File: config.mk
export PLATFORM = ihp-sg13g2
export DESIGN_NAME = rotate_ctrl
export DESIGN_NICKNAME = d
export VERILOG_FILES = /design/src/rtl/rotate_ctrl.sv
export SDC_FILE = /design/constraint.sdc
export NUM_CORES = 1
export LEC_CHECK = 0
export ABC_AREA = 1
export BUFFER_PORTS_ARGS = -buffer_cell sg13g2_buf_2
export CAP_MARGIN = 5
export CORE_ASPECT_RATIO = 0.5
export CORE_MARGIN = 25
export CORE_UTILIZATION = 37
export CTS_CLUSTER_SIZE = 4
export DETAILED_ROUTE_END_ITERATION = 8
export SLEW_MARGIN = 25
export SYNTH_ARGS = -nofsm -noshare
export SYNTH_HDL_FRONTEND = slang
export SYNTH_SLANG_ARGS = --single-unit
File: constraint.sdc
create_clock -name clk -period 4.7 [get_ports clk]
set_input_delay 0 -clock clk [delete_from_list [all_inputs] [get_ports clk]]
set_output_delay 0 -clock clk [all_outputs]
set_load 0.05 [all_outputs]
File: src/rtl/rotate_ctrl.sv
// rotate_ctrl: walks the 25 lanes of a 5x5x64 state once, reading each lane,
// rotating it left by its rho offset and writing it back in place.
// Lane order is row-major: for y = 0..4, x follows the external mod-5 counter.
// Optional build macro ROT_CHECK_EN adds a cnt_idx range check with a sticky
// idx_err output; without it the port and the check are absent.
module rotate_ctrl (
  input  logic        clk,
  input  logic        rst,
  input  logic        start,
  output logic        busy,
  output logic        done,
  output logic        up_cnt,
  input  logic [2:0]  cnt_idx,
  output logic [4:0]  rd_addr,
  input  logic [63:0] rd_data,
  output logic        wr_en,
  output logic [4:0]  wr_addr,
  output logic [63:0] wr_data
`ifdef ROT_CHECK_EN
  ,
  output logic        idx_err
`endif
);

  typedef enum logic [1:0] {
    StIdle = 2'd0,
    StRd   = 2'd1,
    StWr   = 2'd2,
    StFin  = 2'd3
  } state_e;

  state_e      r_state;
  state_e      w_state_nxt;
  logic [2:0]  r_y;          // row counter
  logic [2:0]  r_lane;       // lanes completed within the current row
  logic [4:0]  r_addr;       // address issued in RD, reused for the write-back
  logic [2:0]  r_x;          // column index captured in RD
  logic [4:0]  w_rd_addr;
  logic        w_last_lane;
  logic        w_wr_ok;
  logic [5:0]  w_rho;

  // rho offset table indexed by {x, y}; octal literal digits read as x then y.
  function automatic logic [5:0] rho_lookup(input logic [2:0] x, input logic [2:0] y);
    logic [5:0] r;
    case ({x, y})
      6'o00: r = 6'd0;
      6'o01: r = 6'd36;
      6'o02: r = 6'd3;
      6'o03: r = 6'd41;
      6'o04: r = 6'd18;
      6'o10: r = 6'd1;
      6'o11: r = 6'd44;
      6'o12: r = 6'd10;
      6'o13: r = 6'd45;
      6'o14: r = 6'd2;
      6'o20: r = 6'd62;
      6'o21: r = 6'd6;
      6'o22: r = 6'd43;
      6'o23: r = 6'd15;
      6'o24: r = 6'd61;
      6'o30: r = 6'd28;
      6'o31: r = 6'd55;
      6'o32: r = 6'd25;
      6'o33: r = 6'd21;
      6'o34: r = 6'd56;
      6'o40: r = 6'd27;
      6'o41: r = 6'd20;
      6'o42: r = 6'd39;
      6'o43: r = 6'd8;
      6'o44: r = 6'd14;
      default: r = 6'd0;
    endcase
    return r;
  endfunction

  // Full circular left shift; a shift of 0 leaves the right-shift term at 0.
  function automatic logic [63:0] rotl64(input logic [63:0] d, input logic [5:0] r);
    return (d << r) | (d >> (7'd64 - {1'b0, r}));
  endfunction

  assign w_rd_addr   = ({2'b00, r_y} * 5'd5) + {2'b00, cnt_idx};
  assign w_last_lane = (r_lane == 3'd4) && (r_y == 3'd4);
  assign w_rho       = rho_lookup(r_x, r_y);

  // State register plus row/lane counters and the captured RD address/column.
  always_ff @(posedge clk or posedge rst) begin
    if (rst) begin
      r_state <= StIdle;
      r_y     <= 3'd0;
      r_lane  <= 3'd0;
      r_addr  <= 5'd0;
      r_x     <= 3'd0;
    end else begin
      r_state <= w_state_nxt;
      case (r_state)
        StIdle: begin
          if (start) begin
            r_y    <= 3'd0;
            r_lane <= 3'd0;
          end
        end
        StRd: begin
          r_addr <= w_rd_addr;
          r_x    <= cnt_idx;
        end
        StWr: begin
          if (r_lane == 3'd4) begin
            r_lane <= 3'd0;
            r_y    <= r_y + 3'd1;
          end else begin
            r_lane <= r_lane + 3'd1;
          end
        end
        default: ;
      endcase
    end
  end

`ifdef ROT_CHECK_EN
  logic r_idx_err;
  logic r_skip;

  // Range check on the column index: sticky error, and the offending lane is
  // suppressed at write-back while the pass keeps stepping.
  always_ff @(posedge clk or posedge rst) begin
    if (rst) begin
      r_idx_err <= 1'b0;
      r_skip    <= 1'b0;
    end else if (r_state == StRd) begin
      r_skip <= (cnt_idx > 3'd4);
      if (cnt_idx > 3'd4) begin
        r_idx_err <= 1'b1;
      end
    end
  end

  assign idx_err = r_idx_err;
  assign w_wr_ok = ~r_skip;
`else
  assign w_wr_ok = 1'b1;
`endif

  // Next-state logic; start is only looked at in IDLE.
  always_comb begin
    w_state_nxt = r_state;
    case (r_state)
      StIdle:  if (start) w_state_nxt = StRd;
      StRd:    w_state_nxt = StWr;
      StWr:    w_state_nxt = w_last_lane ? StFin : StRd;
      StFin:   w_state_nxt = StIdle;
      default: w_state_nxt = StIdle;
    endcase
  end

  // Output decode; every port is forced to 0 outside the state that uses it.
  always_comb begin
    busy    = (r_state != StIdle);
    done    = 1'b0;
    up_cnt  = 1'b0;
    rd_addr = 5'd0;
    wr_en   = 1'b0;
    wr_addr = 5'd0;
    wr_data = 64'd0;
    case (r_state)
      StRd: rd_addr = w_rd_addr;
      StWr: begin
        up_cnt  = 1'b1;
        wr_en   = w_wr_ok;
        wr_addr = r_addr;
        wr_data = rotl64(rd_data, w_rho);
      end
      StFin: done = 1'b1;
      default: ;
    endcase
  end

endmodule
==> results of run 1 <==
worst max-delay path, stage by stage (launching register included):
cell,delay (ns)
dfrbpq_1,0.23
buf_1,0.21
xnor2_1,0.21
nand2_2,0.07
nand2_1,0.04
nand2_1,0.08
nand2_2,0.05
nand2_2,0.06
nand2_2,0.08
buf_1,0.18
buf_1,0.18
buf_1,0.18
buf_1,0.20
buf_1,0.18
buf_1,0.16
buf_1,0.19
nand2_1,0.08
o21ai_1,0.11
nand2_1,0.11
nand3_1,0.06
nand2_1,0.12
nand2_1,0.07
nand3_1,0.09
nand3_1,0.06
nand2_1,0.08
a21oi_1,0.08
buf_2,0.17
how the worst max path moves through the flow:
stage,startpoint,cells past startpoint,slack [ns],endpoint
2_1_floorplan,r_y[1],21,2.61,wr_data[12]
3_3_place_gp,r_y[0],23,1.51,wr_data[30]
3_5_place_dp,r_y[0],26,1.45,wr_data[54]
4_1_cts,r_y[0],26,1.30,wr_data[54]
5_1_grt,r_y[0],26,0.92,wr_data[54]
6_report,r_y[0],26,1.25,wr_data[1]
cell families (layout without fill, tap and decap cells):
kind of cell	after synthesis	after routing	share of synthesized area [%]
and+or+nand+nor	1329	1329	61.63
muxes	4	4	0.3970
xor gates and xnor gates	6	6	0.4764
buffers and inverters	256	459	17.47
DFF	16	16	4.288
AOI/OAI and AO/OA	290	290	15.74
metal layers:
metal	track usage, %	vias to the layer above	wire, µm
Metal5	0	-	272
Metal4	1.319	30	7736
Metal3	14.55	1049	24490
Metal2	26.45	6449	28750
Metal1	-	6709	-
synthesized netlist by cell type, types with 4 or more instances:
| cell | instances | share of area, % |
|---|---|---|
| o21ai_1 | 141 | 7.0 |
| buf_4 | 27 | 2.1 |
| nor2_1 | 100 | 4.0 |
| nand3_1 | 468 | 23 |
| a21o_1 | 12 | 0.83 |
| nor3_2 | 8 | 0.71 |
| nand3b_1 | 12 | 0.83 |
| buf_16 | 15 | 3.7 |
| and2_1 | 25 | 1.2 |
| xnor2_1 | 4 | 0.32 |
| nand2b_1 | 13 | 0.65 |
| nor2_2 | 11 | 0.66 |
| inv_2 | 5 | 0.20 |
| a21oi_2 | 36 | 2.9 |
| nand2_2 | 101 | 6.0 |
| inv_4 | 6 | 0.36 |
| nor2b_1 | 16 | 0.79 |
| a22oi_1 | 4 | 0.24 |
| mux2_1 | 4 | 0.40 |
| buf_8 | 37 | 4.8 |
| a21oi_1 | 97 | 4.8 |
| buf_2 | 47 | 2.3 |
| buf_1 | 33 | 1.3 |
| dfrbpq_1 | 16 | 4.3 |
| nand2b_2 | 4 | 0.32 |
| nor3_1 | 13 | 0.65 |
| and3_1 | 10 | 0.69 |
| inv_1 | 85 | 2.5 |
| nand2_1 | 543 | 22 |
final cells by class:
cell class / instances / area, µm² / share of cell area (%)
multi-input cells: 1629 / 14300 / 76.27
repair buffers: 357 / 2858 / 15.24
flip-flops and latches: 16 / 783.8 / 4.180
inverters: 97 / 582.4 / 3.106
clock buffers: 5 / 226.8 / 1.209
registers in the layout, summed over array words and instances (netlist names):
name     count
r_y          3
r_lane       3
r_state      2
r_addr       5
r_x          3
through the flow:
stage / cell area [µm²] / utilization [%] / hold slack [ns] / std cells / setup WS (ns)
global placement: 18530 / 38.14 / 0.1870 / 2099 / 1.510
floorplan: 18280 / - / 0.09939 / 1901 / 2.612
global route: 18750 / 38.61 / 0.05771 / 2104 / 0.9242
detailed placement: 18530 / 38.14 / 0.1916 / 2099 / 1.453
CTS: 18750 / 38.61 / 0.05005 / 2104 / 1.299
finish: 18750 / 38.61 / 0.05376 / 2104 / 1.252
==> flow_summary_export.csv, run 1 <==
group,metric,value,unit
route,avgViaCountPerCell,6.767,
global_route,antenna_found_initial,0,
cts,hold_buffers,0,
global_route,grt_pass1_wl,89380,µm
synth,synth-seq-cells,16,
global_route,grt_pass1_vias,12674,
die,num_rows,41,
sta,rsz0062_at_grt,"false",
cts,path_clk_slew,0.02,ns
synth,syn-num-nets,1971,
setup_path,reg2reg_depth,10,
synth,syn_area_per_cell,9.616,µm²
place,hpwl,54560,µm
die,die_y,207.2,µm
cts,cts_max_level,2,
cells_and_area,fill_cells,3437,
cells_and_area,drive_above_1_share,15.54,%
route,avgRoutedWirePerCell,29.11,µm
sta,slew-limit-headroom,79.01,%
global_route,grtUsageTotal,10.20,%
route,drt_iter0_markers,1547,
die,start_util,37.63,%
sta,finalHoldViolations,0,
sta,final.min_clock_period,3.448,ns
route,route.vias.total,14237,
cts,postCtsSetupRepairBufs,0,
cts,clockRootBuffer,"buf_16",
sta,worst_clock_skew,0.001735,ns
die,tap-cell-count,0,
cells_and_area,area_growth,2.590,%
run_status,status,"completed",
run,cap_viol_max_count,0,
cts,cts-buffers-inserted,5,
die,die_area,75480,µm²
place,port-buffer-count,147,
cts,cts_tree,"done",
cts,clock_path_buffers,2,
setup_path,crit_required,4.70,ns
synth,syn_area,18280,µm²
min_path,min_to,"r_x[2]",
min_path,holdPathStages,3,
place,place.gp.congestion,0.6279,
sta,fmax,290.0,MHz
route,wl,61250,µm
cells_and_area,antenna_cells,0,
sta,worst_slew_pin_slew,0.5263,ns
global_route,grt_remaining_overflow,0,
setup_path,worst_setup_path_start_kind,"flip-flop",
setup_path,critPathArrivalTime,3.45,ns
die,coreArea,48580,µm²
sta,fin_crit_sh,73.36,%
synth,yosysWarnings,1,
setup_path,worstReg2RegEnd,"r_addr[4]",
route,firstDrtPassIters,6,
min_path,hp-class,"primary input to flip-flop",
synth,synth_cell_types,34,
cts,clock_sinks,16,
synth,synth_ff_type,"dfrbpq_1",
cells_and_area,fin_nets,2176,
sta,drv_fanout,0,
setup_path,path_max_fanout,8,
die,die_x,364.3,µm
cells_and_area,final_common_cell,"nand2_1",
setup_path,reg2reg_slack,3.16,ns
cells_and_area,layout_common_cells,"nand2_1, nand3_1, buf_1, buf_2, o21ai_1",
route,ant_nets,0,
route,drc,0,
synth,ys_seq_area_share,4.288,%
sta,slew_viol_final,0,
sta,setup-violations-final,0,
setup_path,r2r_start,"r_y[0]",
setup_path,end_kind,"primary output",
sta,final.setup.tns,0,ns
setup_path,timing_worst_setup_path_type,"flip-flop to primary output",
min_path,hold_path_startpoint,"cnt_idx[2]",
synth,syn_inst,1901,
global_route,grt_max_degree,9,
cts,clock_latency,0.13,ns
die,ios,148,
cts,cts_resized,0,
Power of run 1 is not shown: default switching activity piles up to over one toggle a cycle in this logic, so the estimate is an artifact.
==> run 2, diff against run 1 <==
clock period = 3.3 ns   (was 4.7 ns; I/O delays follow)
==> flow_summary_export.csv, run 2 (synthesized netlist as in run 1, its figures left out) <==
group,metric,value,unit
sta,drv_fanout,0,
sta,fmax,332.4,MHz
route,wl,59850,µm
setup_path,critPathArrivalTime,3.01,ns
min_path,hp-class,"primary input to flip-flop",
setup_path,crit_required,3.30,ns
sta,setup-violations-final,0,
cells_and_area,drive_above_1_share,15.62,%
die,coreArea,48580,µm²
global_route,grt_pass1_wl,87540,µm
route,drc,0,
cts,cts_resized,0,
die,start_util,37.63,%
min_path,hold_path_startpoint,"cnt_idx[0]",
setup_path,reg2reg_slack,1.74,ns
setup_path,reg2reg_depth,10,
cts,cts_tree,"done",
cts,postCtsSetupRepairBufs,0,
run,cap_viol_max_count,0,
cts,clockRootBuffer,"buf_16",
setup_path,end_kind,"primary output",
cells_and_area,area_growth,3.226,%
cells_and_area,layout_common_cells,"nand2_1, nand3_1, buf_1, buf_2, o21ai_1",
die,die_area,75480,µm²
route,ant_nets,0,
cts,clock_latency,0.13,ns
run_status,status,"completed",
global_route,antenna_found_initial,0,
sta,finalHoldViolations,0,
place,hpwl,53320,µm
sta,slew-limit-headroom,82.85,%
setup_path,setup.worst_path.start,"r_y[0]",
min_path,min_to,"r_x[0]",
cells_and_area,antenna_cells,0,
setup_path,timing_worst_setup_path_type,"flip-flop to primary output",
cells_and_area,fill_cells,3421,
route,avgViaCountPerCell,6.696,
route,route.vias.total,14189,
place,port-buffer-count,147,
global_route,grt_max_degree,9,
cts,cts-buffers-inserted,5,
cells_and_area,largest_reg_flops,5,
die,num_rows,41,
global_route,grt_remaining_overflow,0,
place,place.gp.congestion,0.6378,
route,drt_iter0_markers,1487,
cells_and_area,final_common_cell,"nand2_1",
die,die_y,207.2,µm
setup_path,path_max_fanout,8,
cts,clock_path_buffers,2,
global_route,grt_pass1_vias,12353,
cts,hold_buffers,0,
cts,cts_max_level,2,
die,tap-cell-count,0,
setup_path,r2r_start,"r_y[0]",
sta,worst_slew_pin_slew,0.4301,ns
die,die_x,364.3,µm
min_path,holdPathStages,3,
sta,slew_viol_final,0,
sta,final.min_clock_period,3.008,ns
sta,rsz0062_at_grt,"false",
global_route,grtUsageTotal,9.991,%
route,avgRoutedWirePerCell,28.24,µm
route,firstDrtPassIters,5,
setup_path,worstReg2RegEnd,"r_addr[4]",
cts,clock_sinks,16,
cells_and_area,regMostFlops,"r_addr",
sta,final.setup.tns,0,ns
cts,path_clk_slew,0.02,ns
setup_path,worst_setup_path_start_kind,"flip-flop",
sta,fin_crit_sh,91.16,%
cells_and_area,fin_nets,2191,
die,ios,148,
sta,worst_clock_skew,0.001728,ns
## run 2: critical path, stage by stage, from the launching register on
cell	delay, ns
dfrbpq_1	0.23
buf_1	0.21
xnor2_1	0.19
nand2_2	0.05
nand2_1	0.05
nand2_1	0.05
nand2_2	0.06
nand2_2	0.04
buf_1	0.16
nand3_1	0.25
xnor2_1	0.33
buf_1	0.23
buf_1	0.17
buf_1	0.14
nand2_1	0.07
nand2_1	0.08
nand2_1	0.06
nand3_1	0.05
nand2_1	0.08
nor2_1	0.16
nor3_1	0.08
buf_2	0.15
## run 2: worst max path at each step
stage / endpoint / cells past startpoint
2_1_floorplan: wr_data[12] / 21
3_3_place_gp: wr_data[12] / 21
3_5_place_dp: wr_data[12] / 21
4_1_cts: wr_data[12] / 21
5_1_grt: wr_data[12] / 21
6_report: wr_data[12] / 21
## run 2: layout make-up
cell class,instances,area [µm²],area share [%]
inverters,97,582.4,3.087
clock buffers,5,226.8,1.202
repair buffers,372,2974,15.76
flip-flops and latches,16,783.8,4.154
multi-input cells,1629,14300,75.80
## run 2: metal layers
metal | global-route usage (%) | wire (µm) | share of wire, % | vias to the layer above
Metal1 | - | - | - | 6737
Metal2 | 26.00 | 28750 | 48 | 6417
Metal4 | 0.8736 | 6374 | 11 | 49
Metal3 | 14.20 | 24050 | 40 | 986
Metal5 | 0.3014 | 670 | 1.1 | -
## run 2: through the flow
step	setup slack, ns	util [%]	std cells	instance area, µm²	hold slack, ns
floorplan	1.212	-	1901	18280	0.09939
CTS	0.3626	38.85	2119	18870	0.05054
detailed placement	0.4943	38.38	2114	18640	0.1957
global route	0.02722	38.85	2119	18870	0.05948
global placement	0.6177	38.38	2114	18640	0.1842
finish	0.2916	38.85	2119	18870	0.05567
Power of run 2 is left out for the same reason.
